<file path="src/rtl/spi_ctrl_regs.sv">
// SPI mode-0 slave with a small control register file, fully in the clk domain.
// Writes land in shadow registers; live outputs follow immediately or on frame_start.
module spi_ctrl_regs #(
  parameter bit          VSYNC_COMMIT = 1'b1,
  parameter logic [7:0]  ID_VALUE     = 8'hD5
) (
  input  logic       clk,
  input  logic       rst_n,
  input  logic       SCLK,
  input  logic       SSEL,
  input  logic       MOSI,
  input  logic       frame_start,
  output logic       MISO,
  output logic [7:0] background_state,
  output logic [5:0] solid_color,
  output logic       audio_en
);

  typedef enum logic [1:0] {IDLE, CMD, DATA, DONE} state_t;

  state_t     state;
  logic [2:0] sclk_sync;
  logic [2:0] ssel_sync;
  logic [1:0] mosi_sync;
  logic [2:0] bit_cnt;
  logic [7:0] cmd_sr;
  logic [6:0] data_sr;
  logic [6:0] rd_sr;

  logic [7:0] bg_sh, bg_nx;
  logic [5:0] sc_sh, sc_nx;
  logic       ae_sh, ae_nx;
  logic [7:0] wr_count;

  logic       sclk_rise, sclk_fall, ssel_rise, ssel_fall, mosi_bit;
  logic [7:0] cmd_next, wr_data;
  logic       wr_en, wr_hit;

  function automatic logic [7:0] read_reg(input logic [6:0] addr);
    case (addr)
      7'd0:    return bg_sh;
      7'd1:    return {2'b00, sc_sh};
      7'd2:    return {7'd0, ae_sh};
      7'd3:    return ID_VALUE;
      7'd4:    return wr_count;
      default: return 8'h00;
    endcase
  endfunction

  // Synchronizers start low so a select already held low at reset release never looks like a fall.
  always_ff @(posedge clk or negedge rst_n) begin
    if (!rst_n) begin
      sclk_sync <= '0;
      ssel_sync <= '0;
      mosi_sync <= '0;
    end else begin
      sclk_sync <= {sclk_sync[1:0], SCLK};
      ssel_sync <= {ssel_sync[1:0], SSEL};
      mosi_sync <= {mosi_sync[0], MOSI};
    end
  end

  always_comb begin
    sclk_rise = sclk_sync[1] & ~sclk_sync[2];
    sclk_fall = ~sclk_sync[1] & sclk_sync[2];
    ssel_rise = ssel_sync[1] & ~ssel_sync[2];
    ssel_fall = ~ssel_sync[1] & ssel_sync[2];
    mosi_bit  = mosi_sync[1];
    cmd_next  = {cmd_sr[6:0], mosi_bit};
    wr_data   = {data_sr, mosi_bit};
    wr_en     = (state == DATA) && sclk_rise && !ssel_rise && (bit_cnt == 3'd7) && !cmd_sr[7];
  end

  always_comb begin
    bg_nx  = bg_sh;
    sc_nx  = sc_sh;
    ae_nx  = ae_sh;
    wr_hit = 1'b0;
    if (wr_en) begin
      case (cmd_sr[6:0])
        7'd0:    begin bg_nx = wr_data;      wr_hit = 1'b1; end
        7'd1:    begin sc_nx = wr_data[5:0]; wr_hit = 1'b1; end
        7'd2:    begin ae_nx = wr_data[0];   wr_hit = 1'b1; end
        default: wr_hit = 1'b0;
      endcase
    end
  end

  // A commit on the write cycle takes the next-state values so the new data is not missed.
  always_ff @(posedge clk or negedge rst_n) begin
    if (!rst_n) begin
      bg_sh            <= '0;
      sc_sh            <= '0;
      ae_sh            <= 1'b0;
      wr_count         <= '0;
      background_state <= '0;
      solid_color      <= '0;
      audio_en         <= 1'b0;
    end else begin
      bg_sh <= bg_nx;
      sc_sh <= sc_nx;
      ae_sh <= ae_nx;
      if (wr_hit)
        wr_count <= wr_count + 8'd1;
      if (!VSYNC_COMMIT || frame_start) begin
        background_state <= bg_nx;
        solid_color      <= sc_nx;
        audio_en         <= ae_nx;
      end
    end
  end

  always_ff @(posedge clk or negedge rst_n) begin
    if (!rst_n) begin
      state   <= IDLE;
      bit_cnt <= '0;
      cmd_sr  <= '0;
      data_sr <= '0;
      rd_sr   <= '0;
      MISO    <= 1'b0;
    end else if (ssel_rise) begin
      state   <= IDLE;
      bit_cnt <= '0;
      MISO    <= 1'b0;
    end else begin
      case (state)
        IDLE: begin
          MISO <= 1'b0;
          if (ssel_fall) begin
            state   <= CMD;
            bit_cnt <= '0;
          end
        end
        CMD: begin
          MISO <= 1'b0;
          if (sclk_rise) begin
            cmd_sr  <= cmd_next;
            bit_cnt <= bit_cnt + 3'd1;
            if (bit_cnt == 3'd7) begin
              state <= DATA;
              if (cmd_next[7]) begin
                rd_sr <= read_reg(cmd_next[6:0])[6:0];
                MISO  <= read_reg(cmd_next[6:0])[7];
              end
            end
          end
        end
        DATA: begin
          if (sclk_rise) begin
            data_sr <= wr_data[6:0];
            bit_cnt <= bit_cnt + 3'd1;
            if (bit_cnt == 3'd7) begin
              state <= DONE;
              MISO  <= 1'b0;
            end
          end else if (sclk_fall && cmd_sr[7] && bit_cnt != 3'd0) begin
            // The fall right after the command byte is skipped: bit 7 must hold until the first data rise.
            MISO  <= rd_sr[6];
            rd_sr <= {rd_sr[5:0], 1'b0};
          end
        end
        default: MISO <= 1'b0;
      endcase
    end
  end

endmodule

</file>
<file path="config.mk">
export PLATFORM = ihp-sg13g2
export DESIGN_NAME = spi_ctrl_regs
export DESIGN_NICKNAME = d
export VERILOG_FILES = /design/src/rtl/spi_ctrl_regs.sv
export SDC_FILE = /design/constraint.sdc
export NUM_CORES = 1
export LEC_CHECK = 0
export BUFFER_PORTS_ARGS = -buffer_cell sg13g2_buf_4
export CAP_MARGIN = 20
export CELL_PAD_IN_SITES_DETAIL_PLACEMENT = 1
export CELL_PAD_IN_SITES_GLOBAL_PLACEMENT = 1
export CORE_ASPECT_RATIO = 0.5
export CORE_MARGIN = 20
export CORE_UTILIZATION = 30
export DETAILED_ROUTE_END_ITERATION = 7
export PLACE_DENSITY = 0.66
export SLEW_MARGIN = 20
export SYNTH_ARGS = -nofsm -noshare
export SYNTH_HDL_FRONTEND = slang
export SYNTH_SLANG_ARGS = --single-unit
</file>
<file path="constraint.sdc">
create_clock -name clk -period 1.5 [get_ports clk]
set_input_delay 0.3 -clock clk [delete_from_list [all_inputs] [get_ports clk]]
set_output_delay 0.3 -clock clk [all_outputs]
set_load 0.005 [all_outputs]
</file>
**Yosys cells after proc, flatten, opt, wreduce, memory -nomap -nowiden**

Cells that the tools add are included.
Widths: inputs -> output; s select.

- Word-level logic and storage cells: 106
- Output and inout bits: 16
- Flip-flop bits (word level): 74

- Reduce and logical (&&, ||, !) cells: 23
- Equal/unequal tests: 22
- Mux-type cells: 34
- Add/sub/neg operators: 2
- Bitwise logic cells: 9

Operators by type and width:

| cell | number |
|---|---|
| $pmux 8 s5 | 1 |
| $mux 7 | 5 |
| $eq 7x2->1 const B | 3 |
| $mux 8 | 2 |
| $eq 7x1->1 const B | 2 |
| $logic_not 7->1 | 2 |
| $pmux 7 s2 | 1 |
| $mux 2 | 6 |
| $mux 6 | 2 |
| $ne 3x3->1 const B | 4 |
| $mux 1 | 11 |
| $mux 3 | 3 |
| $reduce_and 3->1 | 3 |
| $add 8x1->8 const B | 1 |
| $ne 2x2->1 const B | 4 |
| $ne 4x3->1 const B | 2 |
| $eq 7x3->1 const B | 1 |
| $reduce_and 7->1 | 1 |
| $logic_and 1x1->1 | 6 |
| $pmux 2 s3 | 1 |
| $pmux 3 s2 | 1 |
| $reduce_and 6->1 | 1 |
| $reduce_bool 3->1 | 2 |
| $not 1->1 | 5 |
| 16 further kinds | 20 |

**Depth between registers and ports, before layout**

Gate-level depths: netlist of run 1.

- Depth after elaboration: 8
- Mapped depth: 7
- Gate-level depth less buffers: 5

**Least setup slack after synthesis of run 1**

OpenSTA, ideal clock, no wires.

- Path kind: reg2reg
- From: reg state[1]
- To: reg background_state[1]
- Path buffers: 0
- Data arrival time: 1366 ps
- Path slack: 12 ps
- Stages on the path, launching flop included: 6
- Cells stage by stage: dfrbpq_1 -> nor2b_2 -> nand3_1 -> nor4_2 -> mux2_2 -> mux2_1

- Longest elaborated chain between the ends: 6

Ends and longest elaborated chain:

| item | line | source |
|---|---|---|
| start: declaration | 21 | `state_t state;` |
| start signal: assignment | 115 | `state <= IDLE;` |
| start signal: assignment | 122 | `state <= IDLE;` |
| start signal: assignment | 130 | `state <= CMD;` |
| $eq 2x2->1 | 71 | `wr_en = (state == DATA) && sclk_rise && !ssel_rise && (bit_cnt == 3'd7) && !cmd_sr[7];` |
| $logic_and 1x1->1 (4 in a row) | 71 |  |
| $mux 8 | 79 | `if (wr_en) begin` |
| net bg_nx[1] | 30 | `logic [7:0] bg_sh, bg_nx;` |
| end signal: assignment | 106 | `background_state <= bg_nx;` |
| end: declaration | 14 | `output logic [7:0] background_state,` |

The timed path passes the listed nets, and every way through them passes these cells.
A chain may end at the register's enable or synchronous reset.

**Worst setup path after layout of run 1**

- From: reg cmd_sr[5]
- To: reg solid_color[4]

- Longest elaborated chain between the ends: 3

Ends and longest elaborated chain:

| item | line | source |
|---|---|---|
| start: declaration | 26 | `logic [7:0] cmd_sr;` |
| start signal: assignment | 137 | `cmd_sr <= cmd_next;` |
| $eq 7x1->1 | 80 | `case (cmd_sr[6:0])` |
| $mux 6 | 80 |  |
| $mux 6 | 79 |  |
| net sc_nx[4] | 31 | `logic [5:0] sc_sh, sc_nx;` |
| end signal: assignment | 107 | `solid_color <= sc_nx;` |
| end: declaration | 15 | `output logic [5:0] solid_color,` |

The timed path passes the listed nets, and every way through them passes these cells.

==> impl_metrics.csv, run 1 <==
group,metric,value,unit
floorplanning,core,0.0188,mm²
critical_path,worstPathArrival,1.65,ns
critical_path,regToRegEndpoint,"solid_color[4]$_DFFE_PN0P_",
route,metal2_length,5870,µm
synth,synth_area_leaders,"dfrbpq_1, mux2_1, nand2_1",
cts,cts.clk_slew.worst_paths,0.03,ns
finish,antennaDiodeCount,0,
critical_path,regToRegStartpoint,"cmd_sr[5]$_DFFE_PN0P_",
route,wl_per_cell,32.2,µm
finish,area.growth.synth_to_final,21.5,%
timing,slew_headroom,87.7,%
global_routing,antenna_found_initial,0,
route,routed-via-count,2335,
finish,ff_latch_area,0.00363,mm²
cts,cts_made_buffers,17,
timing,slew_viol_final,0,
floorplanning,dieHeight,140,µm
pwr,intPower,4.68,mW
synth,yosysTopAreaCellShare,60.9,%
synth,synth_commonest_cells,"dfrbpq_1, mux2_1, nand2_1, o21ai_1, a21oi_1",
floorplanning,rows,25,
cts,cts_tree,"built",
route,via_per_inst,6.75,
timing,fmax,0.679,GHz
synth,synth_most_common_cell,"dfrbpq_1",
pwr,clkPwrFrac,39.4,%
cts,clk-insertion-delay-late,0.29,ns
pwr,p_seq_share,52.4,%
critical_path,end_kind,"flip-flop",
global_routing,use_metal4,0.0661,%
finish,multi_input_area,0.00224,mm²
synth,synth_area,0.00595,mm²
cts,cts_buffer_depth,2,
finish,fillers,1216,
route,ant_nets,0,
timing,timing.final.crit_period,1.47,ns
floorplanning,die_area,0.0334,mm²
floorplanning,io_pins,22,
cts,postCtsHoldBufs,0,
route,drt_iter0_drc,148,
pwr,p_leak,746,nW
critical_path,endpoint,"solid_color[4]$_DFFE_PN0P_",
synth,synth_top_area_cell,"dfrbpq_1",
placement,dpl_worst_slack,0.0243,ns
floorplanning,nWellTaps,0,
cts,cts.sinks,74,
timing,rsz0062_at_grt,"yes",
synth,synthDistinctLibCells,27,
synth,synth-seq-cells,74,
flow_run,cap_viol_max_count,0,
placement,hpwl,8450,µm
pwr,p_sw,1.05,mW
critical_path,start_kind,"flip-flop",
critical_path,rr_worst_depth,5,
finish,finalInstanceArea,0.00723,mm²
synth,synth_nets,287,
timing,period_share,98.2,%
timing,setup_viol,0,
pwr,power.density,793,mW/mm²
global_routing,grt_pass1_wl,18000,µm
timing,hold_violations,0,
global_routing,overflow,0,
run_status,status,"finished, violations left",
timing,drv_fanout,1,
placement,place_congestion,0.469,
synth,ys_seq_area_share,60.9,%
pwr,ir_drop,15100,µV
critical_path,critPathLaunch,"cmd_sr[5]$_DFFE_PN0P_",
global_routing,metal3_usage,7.65,%
critical_path,worstPathMaxFanout,6,
critical_path,reg2reg_setup_slack,0.03,ns
route,dr_wl_metal4,244,µm
timing,clock_skew,0.00233,ns
critical_path,critPathKind,"flip-flop to flip-flop",
global_routing,first_global_vias,2597,
synth,avgSynthCellArea,21.2,µm²
timing,tightestPinTransition,0.308,ns
run_status,violations,"fanout limit",
route,metal3WireLength,5030,µm
floorplanning,start_util,31.7,%
route,wirelength,11100,µm
finish,drive_above_1_share,16.2,%
finish,final_util,38.5,%
global_routing,grt-busiest-layer,"Metal2",
timing,fin_hold_ws,0.0944,ns
global_routing,grt_max_degree,17,
synth,ys.flop_type,"dfrbpq_1",
hold_path,hold_path.class,"input pin to flip-flop",
floorplanning,fp.dieW,239,µm
route,dr.pass1.iters,4,
global_routing,grt_util_metal2,11.8,%
cts,cts-root-buf,"buf_8",
synth,syn_inst,281,
global_routing,grt_usage,4.75,%
placement,placed_area,0.00642,mm²
critical_path,crit_required,1.67,ns
timing,fin_ws,0.0276,ns
finish,nNetsFinal,348,
cts,cts_max_level,4,
route,drc_errors,0,
pwr,switching_share,18.3,%
placement,port_buffers,21,
synth,ys.warnings.count,1,
pwr,combPwrFrac,8.2,%
worst max-delay path, stage by stage, from the launching register on:
cell,delay [ns]
dfrbpq_1,0.20
nor4_1,0.29
nand2_1,0.21
or4_2,0.36
mux2_1,0.17
mux2_1,0.11
flip-flops by register name (all words and copies together), names as in the netlist, 2 cells and up:
register	cells
mosi_sync	2
sclk_sync	3
bg_sh	8
background_state	8
state	2
rd_sr	7
solid_color	6
ssel_sync	3
sc_sh	6
cmd_sr	8
wr_count	8
bit_cnt	3
data_sr	7
cell families (layout without fill, tap and decap cells):
kind of cell / count (synthesis) / in the layout / synth area share [%]
AND/OR/NAND/NOR: 88 / 88 / 13.3
flip-flops: 74 / 74 / 60.9
AO/OA/AOI/OAI: 49 / 49 / 7.89
multiplexers: 46 / 46 / 14.3
buffers and inverters: 16 / 81 / 1.71
XOR/XNOR: 8 / 8 / 1.95
power by group through the flow:
stage	Sequential (mW)	Combinational, mW	Clock (mW)
after floorplan	2.98	0.333	0
after global placement	3.01	0.447	0
after detailed placement	3.02	0.462	0
after CTS	3.00	0.467	2.29
after global routing	3.02	0.510	2.37
final	3.00	0.469	2.26
worst min path at each step:
stage | from | to | cells past startpoint
2_1_floorplan | mosi_sync[0]$_DFF_PN0_ | mosi_sync[1]$_DFF_PN0_ | 0
3_5_place_dp | sclk_sync[0]$_DFF_PN0_ | sclk_sync[1]$_DFF_PN0_ | 0
3_3_place_gp | mosi_sync[0]$_DFF_PN0_ | mosi_sync[1]$_DFF_PN0_ | 0
6_report | MOSI | mosi_sync[0]$_DFF_PN0_ | 1
4_1_cts | SSEL | ssel_sync[0]$_DFF_PN0_ | 1
5_1_grt | SSEL | ssel_sync[0]$_DFF_PN0_ | 1
cell type report:
cell class | instances | area share [%]
Multi-Input combinational cell | 191 | 31.0
Sequential cell | 74 | 50.1
Clock buffer | 17 | 10.4
Timing Repair Buffer | 50 | 7.52
Inverter | 8 | 0.602
Clock inverter | 6 | 0.451
metal layers:
layer,share of wire [%],up-vias
Metal1,-,1182
Metal4,2.2,0
Metal3,45,32
Metal5,0,-
Metal2,53,1121
through the flow:
stage          std cells  total power, mW  TNS [ns]
6_report             346             5.73         0
5_1_grt              346             5.90    -0.472
4_1_cts              344             5.76         0
3_5_place_dp         321             3.49         0
3_3_place_gp         321             3.46         0
2_1_floorplan        281             3.31         0
cell usage in the layout, fill, tap and decap left out, types with 5 or more instances in the layout:
cell type	n
dfrbpq_1	74
mux2_1	38
nand2_1	31
buf_1	24
o21ai_1	22
buf_4	22
a21oi_1	16
buf_16	16
inv_1	14
nor2_1	8
mux2_2	8
nor2b_1	8
a22oi_1	8
nand3_1	7
nor3_1	7
xnor2_1	6
nand2b_1	5
what timing repair did:
item	CTS	global route
setup buffers	0	2
hold endpoints to repair	0	0
setup endpoints to repair	0	18
gates resized for setup	0	2
No activity file was read; power rests on OpenSTA's default activity.
==> run 2: changes to the inputs <==
CORE_UTILIZATION = 45   (was 30)
PLACE_DENSITY = 0.88   (was 0.66)
==> impl_metrics.csv, run 2 (synthesis gave the netlist of run 1 again) <==
group,metric,value,unit
hold_path,hold_path.class,"input pin to flip-flop",
critical_path,crit_required,1.68,ns
floorplanning,io_pins,22,
pwr,clkPwrFrac,39.1,%
floorplanning,nWellTaps,0,
floorplanning,rows,20,
floorplanning,start_util,48.5,%
cts,cts-root-buf,"buf_8",
route,routed-via-count,2477,
run_status,violations,"fanout limit",
pwr,power.density,801,mW/mm²
timing,slew_headroom,89.0,%
pwr,p_seq_share,51.7,%
route,dr.pass1.iters,4,
critical_path,critPathKind,"flip-flop to flip-flop",
timing,clock_skew,0.00500,ns
pwr,intPower,4.70,mW
cts,cts_made_buffers,17,
cts,cts.sinks,74,
finish,nNetsFinal,353,
cts,clk-insertion-delay-late,0.29,ns
hold_path,min_from,"SSEL",
timing,slew_viol_final,0,
pwr,switching_share,19.6,%
route,wl_per_cell,36.4,µm
timing,fmax,0.680,GHz
pwr,ir_drop,10800,µV
route,ant_nets,0,
critical_path,worstPathArrival,1.65,ns
cts,cts.clk_slew.worst_paths,0.03,ns
critical_path,regToRegStartpoint,"sclk_sync[1]$_DFF_PN0_",
route,via_per_inst,7.06,
placement,hpwl,8080,µm
global_routing,first_global_vias,2569,
finish,final_util,59.4,%
cts,postCtsHoldBufs,0,
critical_path,start_kind,"flip-flop",
floorplanning,dieHeight,121,µm
global_routing,antenna_found_initial,0,
timing,hold_violations,0,
floorplanning,die_area,0.0246,mm²
cts,cts_buffer_depth,2,
critical_path,critPathLaunch,"sclk_sync[1]$_DFF_PN0_",
floorplanning,fp.dieW,203,µm
critical_path,end_kind,"flip-flop",
pwr,p_leak,331,nW
floorplanning,core,0.0123,mm²
timing,period_share,98.1,%
timing,finalSetupTns,0,ns
placement,dpl_worst_slack,0.0242,ns
run_status,status,"finished, violations left",
cts,cts_tree,"built",
route,drt_iter0_drc,170,
flow_run,cap_viol_max_count,0,
finish,drive_above_1_share,16.5,%
pwr,combPwrFrac,9.2,%
finish,finalInstanceArea,0.00729,mm²
placement,placed_area,0.00644,mm²
route,drc_errors,0,
placement,place_congestion,0.481,
timing,timing.final.crit_period,1.47,ns
route,wirelength,12800,µm
timing,tightestPinTransition,0.275,ns
global_routing,grt_max_degree,17,
placement,port_buffers,21,
global_routing,grt_usage,6.91,%
timing,fin_hold_ws,0.0940,ns
global_routing,overflow,0,
timing,setup_viol,0,
finish,final_common_cell,"dfrbpq_1",
finish,area.growth.synth_to_final,22.4,%
critical_path,worstPathMaxFanout,8,
global_routing,grt_pass1_wl,18900,µm
finish,final_cell_mix,"dfrbpq_1, mux2_1, nand2_1, buf_1",
pwr,p_sw,1.14,mW
cts,cts_max_level,4,
timing,fin_ws,0.0285,ns
timing,drv_fanout,1,
finish,antennaDiodeCount,0,
==> run 2: changes by cell type in the layout (fill, tap and decap cells not counted), sizes merged <==
cell	delta
buf	+5
==> run 2: area by class of cell <==
| cell class | count | area (µm²) |
|---|---|---|
| Timing Repair Buffer | 55 | 564 |
| Fill cell | 704 | 4980 |
| Multi-Input combinational cell | 191 | 2270 |
| Clock buffer | 17 | 749 |
| Sequential cell | 74 | 3630 |
| Inverter | 8 | 43.5 |
| Clock inverter | 6 | 32.7 |
==> run 2: worst max-delay path: stages, from the launching register on <==
cell and delay (ns):
dfrbpq_1 0.21, nor2b_2 0.19, nand3_1 0.15, buf_4 0.12, nor4_2 0.13, buf_2 0.20
mux2_2 0.22, mux2_1 0.12
==> run 2: through the flow <==
step	power [mW]	std cells
finish	5.84	351
floorplan	3.31	281
detailed placement	3.49	326
global placement	3.45	326
global route	6.00	351
CTS	5.81	349
==> run 2: power groups by stage <==
stage | Combinational (mW) | Clock (mW) | Sequential (mW)
finish | 0.535 | 2.29 | 3.02
global route | 0.573 | 2.39 | 3.03
CTS | 0.493 | 2.31 | 3.00
detailed placement | 0.469 | 0 | 3.02
global placement | 0.446 | 0 | 3.01
floorplan | 0.333 | 0 | 2.98
==> run 2: final timing paths <==
check / depth (start not counted) / slack [ns] / to
setup reg to reg: 7 / 0.03 / background_state[7]$_DFFE_PN0P_
setup / recovery: 7 / 0.03 / background_state[7]$_DFFE_PN0P_
min in group asynchronous: 1 / 0.21 / solid_color[1]$_DFFE_PN0P_
hold reg to reg: 0 / 0.19 / mosi_sync[1]$_DFF_PN0_
hold / removal: 1 / 0.09 / ssel_sync[0]$_DFF_PN0_
max in group asynchronous: 3 / 0.76 / data_sr[5]$_DFFE_PN0P_
==> run 2: metal layers <==
metal   up-vias  routed length, µm  GRT usage, %
Metal1     1192                  -             -
Metal3       79               5170          9.75
Metal5        -                 31             0
Metal2     1202               6890          19.1
Metal4        4                691         0.189
==> run 2: what timing repair did <==
item                                    4_1_cts  5_1_grt
gates cloned                                  0        0
endpoints found under the setup margin        2       37
gates resized for setup                       1        4
setup buffers                                 0        2
pin swaps                                     0        2
